===== config.mk =====
export PLATFORM = asap7
export DESIGN_NAME = line_window_ctrl
export DESIGN_NICKNAME = d
export VERILOG_FILES = /design/src/rtl/line_window_ctrl.sv
export SDC_FILE = /design/constraint.sdc
export NUM_CORES = 1
export LEC_CHECK = 0
export ABC_AREA = 0
export BUFFER_PORTS_ARGS = -buffer_cell BUFx2_ASAP7_75t_R
export CORE_ASPECT_RATIO = 0.75
export CORE_MARGIN = 1
export CORE_UTILIZATION = 47
export CORNER = TC
export DETAILED_ROUTE_END_ITERATION = 10
export PLACE_DENSITY = 0.76
export SKIP_CTS_REPAIR_TIMING = 1
export SYNTH_ARGS = -nofsm -noshare
export SYNTH_HDL_FRONTEND = slang
export SYNTH_SLANG_ARGS = --single-unit

===== constraint.sdc =====
# times in ps, capacitances in fF
create_clock -name clka -period 390 [get_ports clka]
set_input_delay 117 -clock clka [delete_from_list [all_inputs] [get_ports clka]]
set_output_delay 117 -clock clka [all_outputs]
set_load 5 [all_outputs]

===== src/rtl/line_window_ctrl.sv =====
// line_window_ctrl
// Sequences the four single-port row RAMs of a 5-row line buffer. Each accepted
// raster pixel is written over the oldest stored row, and one cycle later a
// 5-pixel vertical column (rows r-4..r) is presented for a 5x5 window filter.
//
// Ports
//   clka, rsta            clock, asynchronous active-high reset
//   s_valid/s_sof/s_data  input pixel stream (no backpressure)
//   ram_addr/ram_din      shared address / write data to the four RAMs
//   ram_en/ram_we         per-RAM enable / one-hot write enable
//   ram_dout1..4          read data from RAM 0..3 (read-first, 1-cycle latency)
//   m_valid/m_col         output column, [DW-1:0] = newest row r
//   m_col_idx/m_row_idx   position of the column
//   m_win_ok              all five rows belong to the current frame
//   frame_done            pulse with the last column of the frame
//   sof_err               pulse when s_sof arrives away from (row 0, col 0)
module line_window_ctrl #(
    parameter int P_ROW_WIDTH     = 256,
    parameter int P_COL_HEIGHT    = 192,
    parameter int P_DATA_WIDTH    = 8,
    parameter int P_ADDR_WIDTH    = 11,
    parameter int P_ROW_CNT_WIDTH = 10
) (
    input  logic                        clka,
    input  logic                        rsta,
    input  logic                        s_valid,
    input  logic                        s_sof,
    input  logic [P_DATA_WIDTH-1:0]     s_data,
    output logic [P_ADDR_WIDTH-1:0]     ram_addr,
    output logic [P_DATA_WIDTH-1:0]     ram_din,
    output logic [3:0]                  ram_en,
    output logic [3:0]                  ram_we,
    input  logic [P_DATA_WIDTH-1:0]     ram_dout1,
    input  logic [P_DATA_WIDTH-1:0]     ram_dout2,
    input  logic [P_DATA_WIDTH-1:0]     ram_dout3,
    input  logic [P_DATA_WIDTH-1:0]     ram_dout4,
    output logic                        m_valid,
    output logic [5*P_DATA_WIDTH-1:0]   m_col,
    output logic [P_ADDR_WIDTH-1:0]     m_col_idx,
    output logic [P_ROW_CNT_WIDTH-1:0]  m_row_idx,
    output logic                        m_win_ok,
    output logic                        frame_done,
    output logic                        sof_err
);

    localparam int DW = P_DATA_WIDTH;
    localparam int AW = P_ADDR_WIDTH;
    localparam int RW = P_ROW_CNT_WIDTH;
    localparam logic [AW-1:0] COL_LAST = AW'(P_ROW_WIDTH - 1);
    localparam logic [RW-1:0] ROW_LAST = RW'(P_COL_HEIGHT - 1);
    localparam logic [RW-1:0] ROW_WIN  = RW'(4);

    logic [AW-1:0] col, col_eff, col_nxt;
    logic [RW-1:0] row, row_eff, row_nxt;
    logic [1:0]    wr_sel, sel_eff, sel_nxt;
    logic          last_pix, at_origin;

    logic [AW-1:0] addr_hold;
    logic [DW-1:0] din_hold;

    logic [DW-1:0] data_d;
    logic [1:0]    wr_sel_d;
    logic [1:0]    sel_m1, sel_m2, sel_m3;
    logic [DW-1:0] dout [4];

    // s_sof forces the pixel to (0,0) with RAM 0 as the row to overwrite.
    always_comb begin
        col_eff   = s_sof ? '0 : col;
        row_eff   = s_sof ? '0 : row;
        sel_eff   = s_sof ? '0 : wr_sel;
        at_origin = (col == '0) && (row == '0);
        last_pix  = (col_eff == COL_LAST) && (row_eff == ROW_LAST);
    end

    always_comb begin
        col_nxt = col_eff + AW'(1);
        row_nxt = row_eff;
        sel_nxt = sel_eff;
        if (col_eff == COL_LAST) begin
            col_nxt = '0;
            if (row_eff == ROW_LAST) begin
                row_nxt = '0;
                sel_nxt = '0;
            end else begin
                row_nxt = row_eff + RW'(1);
                sel_nxt = sel_eff + 2'd1;
            end
        end
    end

    // RAM port: live values on accept, otherwise the last address/data hold.
    always_comb begin
        ram_en   = {4{s_valid}};
        ram_we   = s_valid ? (4'b0001 << sel_eff) : 4'b0000;
        ram_addr = s_valid ? col_eff : addr_hold;
        ram_din  = s_valid ? s_data  : din_hold;
    end

    always_ff @(posedge clka or posedge rsta) begin
        if (rsta) begin
            col       <= '0;
            row       <= '0;
            wr_sel    <= '0;
            addr_hold <= '0;
            din_hold  <= '0;
        end else if (s_valid) begin
            col       <= col_nxt;
            row       <= row_nxt;
            wr_sel    <= sel_nxt;
            addr_hold <= col_eff;
            din_hold  <= s_data;
        end
    end

    always_ff @(posedge clka or posedge rsta) begin
        if (rsta) begin
            m_valid    <= 1'b0;
            m_win_ok   <= 1'b0;
            frame_done <= 1'b0;
            sof_err    <= 1'b0;
            m_col_idx  <= '0;
            m_row_idx  <= '0;
            data_d     <= '0;
            wr_sel_d   <= '0;
        end else begin
            m_valid    <= s_valid;
            m_win_ok   <= s_valid && (row_eff >= ROW_WIN);
            frame_done <= s_valid && last_pix;
            sof_err    <= s_valid && s_sof && !at_origin;
            if (s_valid) begin
                m_col_idx <= col_eff;
                m_row_idx <= row_eff;
                data_d    <= s_data;
                wr_sel_d  <= sel_eff;
            end
        end
    end

    // Slice k (row r-k) comes from RAM (wr_sel_d - k) mod 4; the 2-bit
    // subtraction wraps naturally, and k=4 lands back on wr_sel_d, whose
    // read-first data is the row that was just overwritten.
    assign dout[0] = ram_dout1;
    assign dout[1] = ram_dout2;
    assign dout[2] = ram_dout3;
    assign dout[3] = ram_dout4;

    always_comb begin
        sel_m1 = wr_sel_d - 2'd1;
        sel_m2 = wr_sel_d - 2'd2;
        sel_m3 = wr_sel_d - 2'd3;
        m_col  = {dout[wr_sel_d], dout[sel_m3], dout[sel_m2], dout[sel_m1], data_d};
    end

endmodule


==> impl_metrics.tcl, run 1 <==
set metrics [dict create \
    violations "negative setup slack" \
    max-slew-margin-rel_pct 68.4 \
    power_per_cell_area_nw_per_um2 6490 \
    ys_warn_count 1 \
    ff2ff_setup_slack_ps 74 \
    drive_above_1_share_pct 44.2 \
    drt_wl_total_mm 1.58 \
    drv_slew 0 \
    drt_iter0_drc 193 \
    vias 5543 \
    first_global_vias 5145 \
    clkSinkCount 77 \
    start_util_pct 47.9 \
    finClkSkew_ps 4.11 \
    yosys-top-cells-area "DFFASRHQNx1 43%, OA21x2 10%, INVx1 5.8%" \
    vias_per_cell 6.80 \
    pre_cts_slack_ps 5.81 \
    hold_violations 0 \
    syn_area_um2 68.3 \
    p_leak_nw 69.8 \
    synth.avg_cell_area_um2 0.132 \
    synthSimpleGateAreaFrac_pct 17.0 \
    path_clk_slew_ps 25 \
    netlist.area_leader.share_pct 42.8 \
    setup_ws_ps -9.73 \
    synth_compound_area_share_pct 27.4 \
    crit_end "m_col[20]" \
    cts_root_buffer "BUFx4" \
    route.m3.wl_um 750 \
    wl_m2_um 553 \
    async_flop_share_pct 100 \
    drc 0 \
    ant_nets 0 \
    grt_pass1_wl_mm 2.42 \
    status "finished with violations" \
    ff2ff_path_depth 5 \
    area_growth_pct 31.3 \
    wire_per_inst_um 1.94 \
    end_kind "output pin" \
    hp-class "reg2reg" \
    port_buffers 135 \
    cts_tree "done" \
    first_pass_iters 4 \
    post-route-min-period_ps 400 \
    grt_max_degree 65 \
    m4_wirelength_um 193 \
    rsz0062_at_grt "yes" \
    synth_top_cell_by_area "DFFASRHQNx1" \
    combPwrFrac_pct 40.5 \
    worstPathArrival_ps 283 \
    synth_comb_area_leader "compound AO/OA/AOI/OAI gates" \
    required_ps 273 \
    swShare_pct 38.7 \
    finalSetupViolations 32 \
    die-area_um2 198 \
    htree_num_levels 3 \
    place.gp.congestion 0.585 \
    p_seq_share_pct 32.7 \
    max_cap_viol_count 0 \
    num_rows 38 \
    whs_ps 52.5 \
    critPathLaunch "wr_sel_d[0]$_DFFE_PP0P_" \
    cts_buffer_depth 2 \
    synth_xor_area_share_pct 2.11 \
    fmax_mhz 2500 \
    worst_pin_slew_ps 101 \
    ys_seq_elements 77 \
    peakVddDrop_v 0.00214 \
    intPower_w 0.000356 \
    p_switching_w 0.000225 \
    fin_nets 778 \
    cts_buffers 9 \
    crit_path_start_kind "flop" \
    chipWidth_um 15.9 \
    worstPathMaxFanout 8 \
    ys.flop_type "DFFASRHQNx1" \
    crit_type "reg2out" \
    r2r-start "col[5]$_DFFE_PP0P_" \
    netlist_instances 516 \
    core_region_area_um2 142 \
    synth_common_cells "91 x INVx1, 77 x DFFASRHQNx1, 67 x OA21x2, 39 x AO21x1, 37 x BUFx2" \
    insertion_delay_ps 64 \
    place_hpwl_mm 1.15 \
    top_level_ports 136 \
    clkPwrFrac_pct 26.8 \
    die_h_um 12.4 \
    synth_fa_ha_area_share_pct 0 \
    grt_usage_pct 9.38 \
    period_share_pct 102 \
    ys_seq_area_share_pct 42.8 \
    overflow 0 \
    worstReg2RegEnd "row[6]$_DFFE_PP0P_" \
    diodes 0 \
    synth.most_common_cell "INVx1" \
    ys_types 31 \
]
-- power by group through the flow --
stage / registers, W / clock network, W / logic (W)
3_3_place_gp: 0.000195 / 0 / 0.000201
6_report: 0.000190 / 0.000156 / 0.000235
2_1_floorplan: 0.000188 / 0 / 0.000164
3_5_place_dp: 0.000195 / 0 / 0.000203
5_1_grt: 0.000191 / 0.000164 / 0.000245
4_1_cts: 0.000190 / 0.000158 / 0.000203
-- logic make-up (layout without fill, tap and decap cells) --
| family | after synthesis | after routing |
|---|---|---|
| AOI/OAI and AO/OA | 172 | 172 |
| xor gates and xnor gates | 9 | 9 |
| buffers and inverters | 133 | 280 |
| DFF | 77 | 77 |
| other | 1 | 77 |
| and+or+nand+nor | 124 | 124 |
-- layout make-up --
type	instances	area [um^2]
fillers	751	52.7
flip-flops and latches	77	29.2
repair buffers	173	16.9
tie cells	77	3.37
clock inverters	4	0.365
inverters	91	4.10
clock buffers	12	1.44
multi-input cells	305	32.1
well taps	76	2.22
-- worst max-delay path: stages (launching register included) --
cell and delay, ps:
DFFASRHQNx1 61, BUFx6f 28, BUFx12f 25, NAND2x1 12, OA211x2 35, INVx1 10, OA21x2 23, BUFx6f 19
-- sequential cells by signal, indices dropped and copies added, names as in the netlist --
signal	cells
frame_done	1
m_row_idx	10
sof_err	1
m_col_idx	11
wr_sel	2
din_hold	8
addr_hold	11
data_d	8
m_win_ok	1
wr_sel_d	2
col	11
row	10
m_valid	1
-- cell usage in the layout (no fill, tap or decap), drive strengths merged, types with 2 or more instances in the layout --
cell / Yosys / layout
AND2: 19 / 19
AND3: 12 / 12
AND4: 3 / 3
AND5: 2 / 2
AO21: 39 / 39
AO22: 7 / 7
AO32: 4 / 4
AOI21: 3 / 3
AOI211: 2 / 2
BUF: 42 / 185
DFFASRHQN: 77 / 77
INV: 91 / 95
NAND2: 36 / 36
NOR2: 8 / 8
NOR3: 3 / 3
OA21: 67 / 67
OA211: 18 / 18
OAI21: 15 / 15
OAI22: 16 / 16
OR2: 11 / 11
OR3: 14 / 14
OR4: 6 / 6
OR5: 9 / 9
TIEHI: 1 / 77
XOR2: 8 / 8
-- metrics by stage --
step / TNS, ps / total power, W / instances / util [%] / cell area, um^2
global placement: 0 / 0.000396 / 791 / 58.7 / 83.6
global route: -490 / 0.000600 / 815 / 63.0 / 89.7
CTS: -1155 / 0.000552 / 807 / 60.0 / 85.4
detailed placement: 0 / 0.000398 / 791 / 58.7 / 83.6
floorplan: 0 / 0.000352 / 592 / - / 71.7
finish: -195 / 0.000582 / 815 / 63.0 / 89.7
-- worst min-delay path by stage --
stage	from	end	cells after the start
3_3_place_gp	addr_hold[6]$_DFF_PP0_	addr_hold[6]$_DFF_PP0_	1
4_1_cts	addr_hold[8]$_DFF_PP0_	addr_hold[8]$_DFF_PP0_	1
3_5_place_dp	addr_hold[1]$_DFF_PP0_	addr_hold[1]$_DFF_PP0_	1
2_1_floorplan	m_col_idx[10]$_DFFE_PP0P_	m_col_idx[10]$_DFFE_PP0P_	1
6_report	addr_hold[5]$_DFF_PP0_	addr_hold[5]$_DFF_PP0_	1
5_1_grt	addr_hold[1]$_DFF_PP0_	addr_hold[1]$_DFF_PP0_	1
-- routing by layer --
metal | vias up | track usage [%] | share of wire, %
M6 | 0 | 0 | 0
M5 | 0 | 3.36 | 5.2
M1 | 2081 | - | -
M2 | 2980 | 21.3 | 35
M3 | 386 | 17.8 | 47
M4 | 96 | 3.81 | 12
M7 | - | 0 | 0
Power figures use the tool's default switching activity.
==> inputs of run 2 (changes only) <==
--- a/config.mk
+++ b/config.mk
@@ -5,14 +5,14 @@
 export SDC_FILE = /design/constraint.sdc
 export NUM_CORES = 1
 export LEC_CHECK = 0
-export ABC_AREA = 0
+export ABC_AREA = 1
 export BUFFER_PORTS_ARGS = -buffer_cell BUFx2_ASAP7_75t_R
 export CORE_ASPECT_RATIO = 0.75
 export CORE_MARGIN = 1
 export CORE_UTILIZATION = 47
 export CORNER = TC
 export DETAILED_ROUTE_END_ITERATION = 10
-export PLACE_DENSITY = 0.76
+export PLACE_DENSITY = 0.75
 export SKIP_CTS_REPAIR_TIMING = 1
 export SYNTH_ARGS = -nofsm -noshare
 export SYNTH_HDL_FRONTEND = slang
==> run 2 against run 1 <==
- first-iteration DRC count is 54% lower
- non-clock buffer count stayed put
- wire length is 1.3% higher
- die area is 4.3% higher
- critical path type unchanged
- sequential share of layout area is 0.97 points lower
- clock power is 6% lower
- the flow still finishes with violations (negative setup slack)
- largest power group unchanged
- via count is 0.27% higher
==> impl_metrics.tcl, run 2 <==
set metrics [dict create \
    status "finished with violations" \
    violations "negative setup slack" \
    finalCoreUtilization_pct 61.8 \
    reg_top3 "addr_hold x11, col x11, m_col_idx x11" \
    drv_slew 0 \
    drt_wl_total_mm 1.60 \
    vias_per_cell 6.41 \
    grt_pass1_wl_mm 2.45 \
    area_growth_pct 28.8 \
    diodes 0 \
    fmax_mhz 2420 \
    mostFrequentLayoutCell "BUFx2" \
    netlist.area_leader.share_pct 40.7 \
    grt_usage_pct 9.06 \
    synth_common_cells "98 x INVx1, 80 x AO21x1, 77 x DFFASRHQNx1, 57 x NOR2x1, 53 x AND2x2" \
    htree_num_levels 3 \
    end_kind "output pin" \
    ys_seq_elements 77 \
    pre_cts_slack_ps 8.11 \
    rsz0062_at_grt "yes" \
    place_hpwl_mm 1.20 \
    syn_area_um2 71.7 \
    finClkSkew_ps 5.36 \
    synth_fa_ha_area_share_pct 0 \
    cts_buffer_depth 2 \
    path_clk_slew_ps 25 \
    peakVddDrop_v 0.00179 \
    synth_xor_area_share_pct 2.56 \
    worstPathArrival_ps 297 \
    worst_pin_slew_ps 104 \
    ys_types 33 \
    finalSetupTns_ps -678 \
    start_util_pct 48.0 \
    insertion_delay_ps 65 \
    finalSetupViolations 32 \
    num_rows 39 \
    post-route-min-period_ps 414 \
    fin_nets 828 \
    power_per_cell_area_nw_per_um2 5150 \
    port_buffers 135 \
    netlist_instances 556 \
    p_leak_nw 72.6 \
    required_ps 273 \
    synth_compound_area_share_pct 20.9 \
    chipWidth_um 16.3 \
    whs_ps 53.8 \
    cts_tree "done" \
    synth_comb_area_leader "simple AND/OR/NAND/NOR gates" \
    wire_per_inst_um 1.84 \
    vias 5558 \
    synth.most_common_cell "INVx1" \
    first_pass_iters 3 \
    core_region_area_um2 150 \
    p_total_w 0.000476 \
    ys_seq_area_share_pct 40.7 \
    max-slew-margin-rel_pct 67.6 \
    die_h_um 12.7 \
    ant_nets 0 \
    hold_depth 1 \
    period_share_pct 106 \
    ff2ff_path_depth 7 \
    synth.avg_cell_area_um2 0.129 \
    ys_warn_count 1 \
    drive_above_1_share_pct 38.3 \
    clkSinkCount 77 \
    n_fill_cell 821 \
    cts_root_buffer "BUFx4" \
    grt_max_degree 60 \
    synth_top_cell_by_area "DFFASRHQNx1" \
    overflow 0 \
    crit_type "reg2out" \
    yosys-top-cells-area "DFFASRHQNx1 41%, AO21x1 9.8%, NOR2x1 7.0%" \
    drt_iter0_drc 89 \
    synthSimpleGateAreaFrac_pct 25.7 \
    crit_path_start_kind "flop" \
    multiInputGateArea_um2 35.6 \
    first_global_vias 5206 \
    cts_buffers 9 \
    top_level_ports 136 \
    ys.flop_type "DFFASRHQNx1" \
    drc 0 \
    layout_common_cells "106 x BUFx2, 82 x INVx1, 80 x AO21x1" \
    hold_violations 0 \
    seqCellArea_um2 29.2 \
    die-area_um2 207 \
    hp-class "reg2reg" \
    max_cap_viol_count 0 \
    setup_ws_ps -23.7 \
    worstPathMaxFanout 6 \
    place.gp.congestion 0.550 \
    async_flop_share_pct 100 \
]
==> run 2: changes by cell type after synthesis, sizes merged, moves of 7 or more <==
cell / change
NOR2: +54
INV: +9
OR3: -12
AO21: +41
OR5: -9
AND2: +34
BUF: -10
OAI22: -7
OA21: -47
OR2: -11
OA211: -17
==> run 2: final timing paths <==
check	slack [ps]	endpoint	startpoint
hold / removal	54	addr_hold[6]$_DFF_PP0_	addr_hold[6]$_DFF_PP0_
max in group asynchronous	220	addr_hold[6]$_DFF_PP0_	rsta
setup / recovery	-24	m_col[38]	wr_sel_d[0]$_DFFE_PP0P_
setup reg to reg	110	row[3]$_DFFE_PP0P_	col[2]$_DFFE_PP0P_
hold reg to reg	54	addr_hold[6]$_DFF_PP0_	addr_hold[6]$_DFF_PP0_
min in group asynchronous	64	din_hold[1]$_DFF_PP0_	rsta
==> run 2: cell type report <==
type	count	area share, %
inverter	100	5.03
sequential	77	31.6
multi-input combinational	346	38.5
clock buffer	12	1.34
clock inverter	4	0.631
timing repair buffer	173	16.8
tie	77	3.64
tap	78	2.46
==> run 2: worst max-delay path, cell delays in order, from the launching register on <==
cell and delay, ps:
DFFASRHQNx1 67, BUFx3 29, BUFx6f 21, AND2x4 19, AO21x1 24, INVx2 11
NOR2x1 10, AO21x1 26, BUFx3 24
==> run 2: where the power goes <==
group	leakage [nW]	switching [W]	internal, W	total (W)
sequential	11.6	0.00000612	0.000154	0.000161
clock	1.90	0.0000849	0.0000607	0.000146
combinational	59.1	0.0000984	0.0000709	0.000169
total	72.6	0.000189	0.000286	0.000476
==> run 2: logic make-up after synthesis <==
| family | Yosys count |
|---|---|
| AOI/OAI and AO/OA | 147 |
| DFF | 77 |
| and+or+nand+nor | 188 |
| buffers and inverters | 132 |
| other | 1 |
| xor gates and xnor gates | 11 |
==> run 2: metrics by stage <==
step | std cells | area [um^2]
floorplan | 632 | 75.1
global placement | 838 | 87.1
detailed placement | 838 | 87.1
CTS | 854 | 88.9
global route | 867 | 92.4
finish | 867 | 92.4
==> run 2: per-layer routing <==
layer  wire length, um  track usage [%]  vias up
M7                   0                0        -
M6                   0                0        0
M5                  42             1.68        0
M4                 197             4.01       71
M3                 760             17.7      341
M2                 597             21.1     3031
M1                   -                -     2115
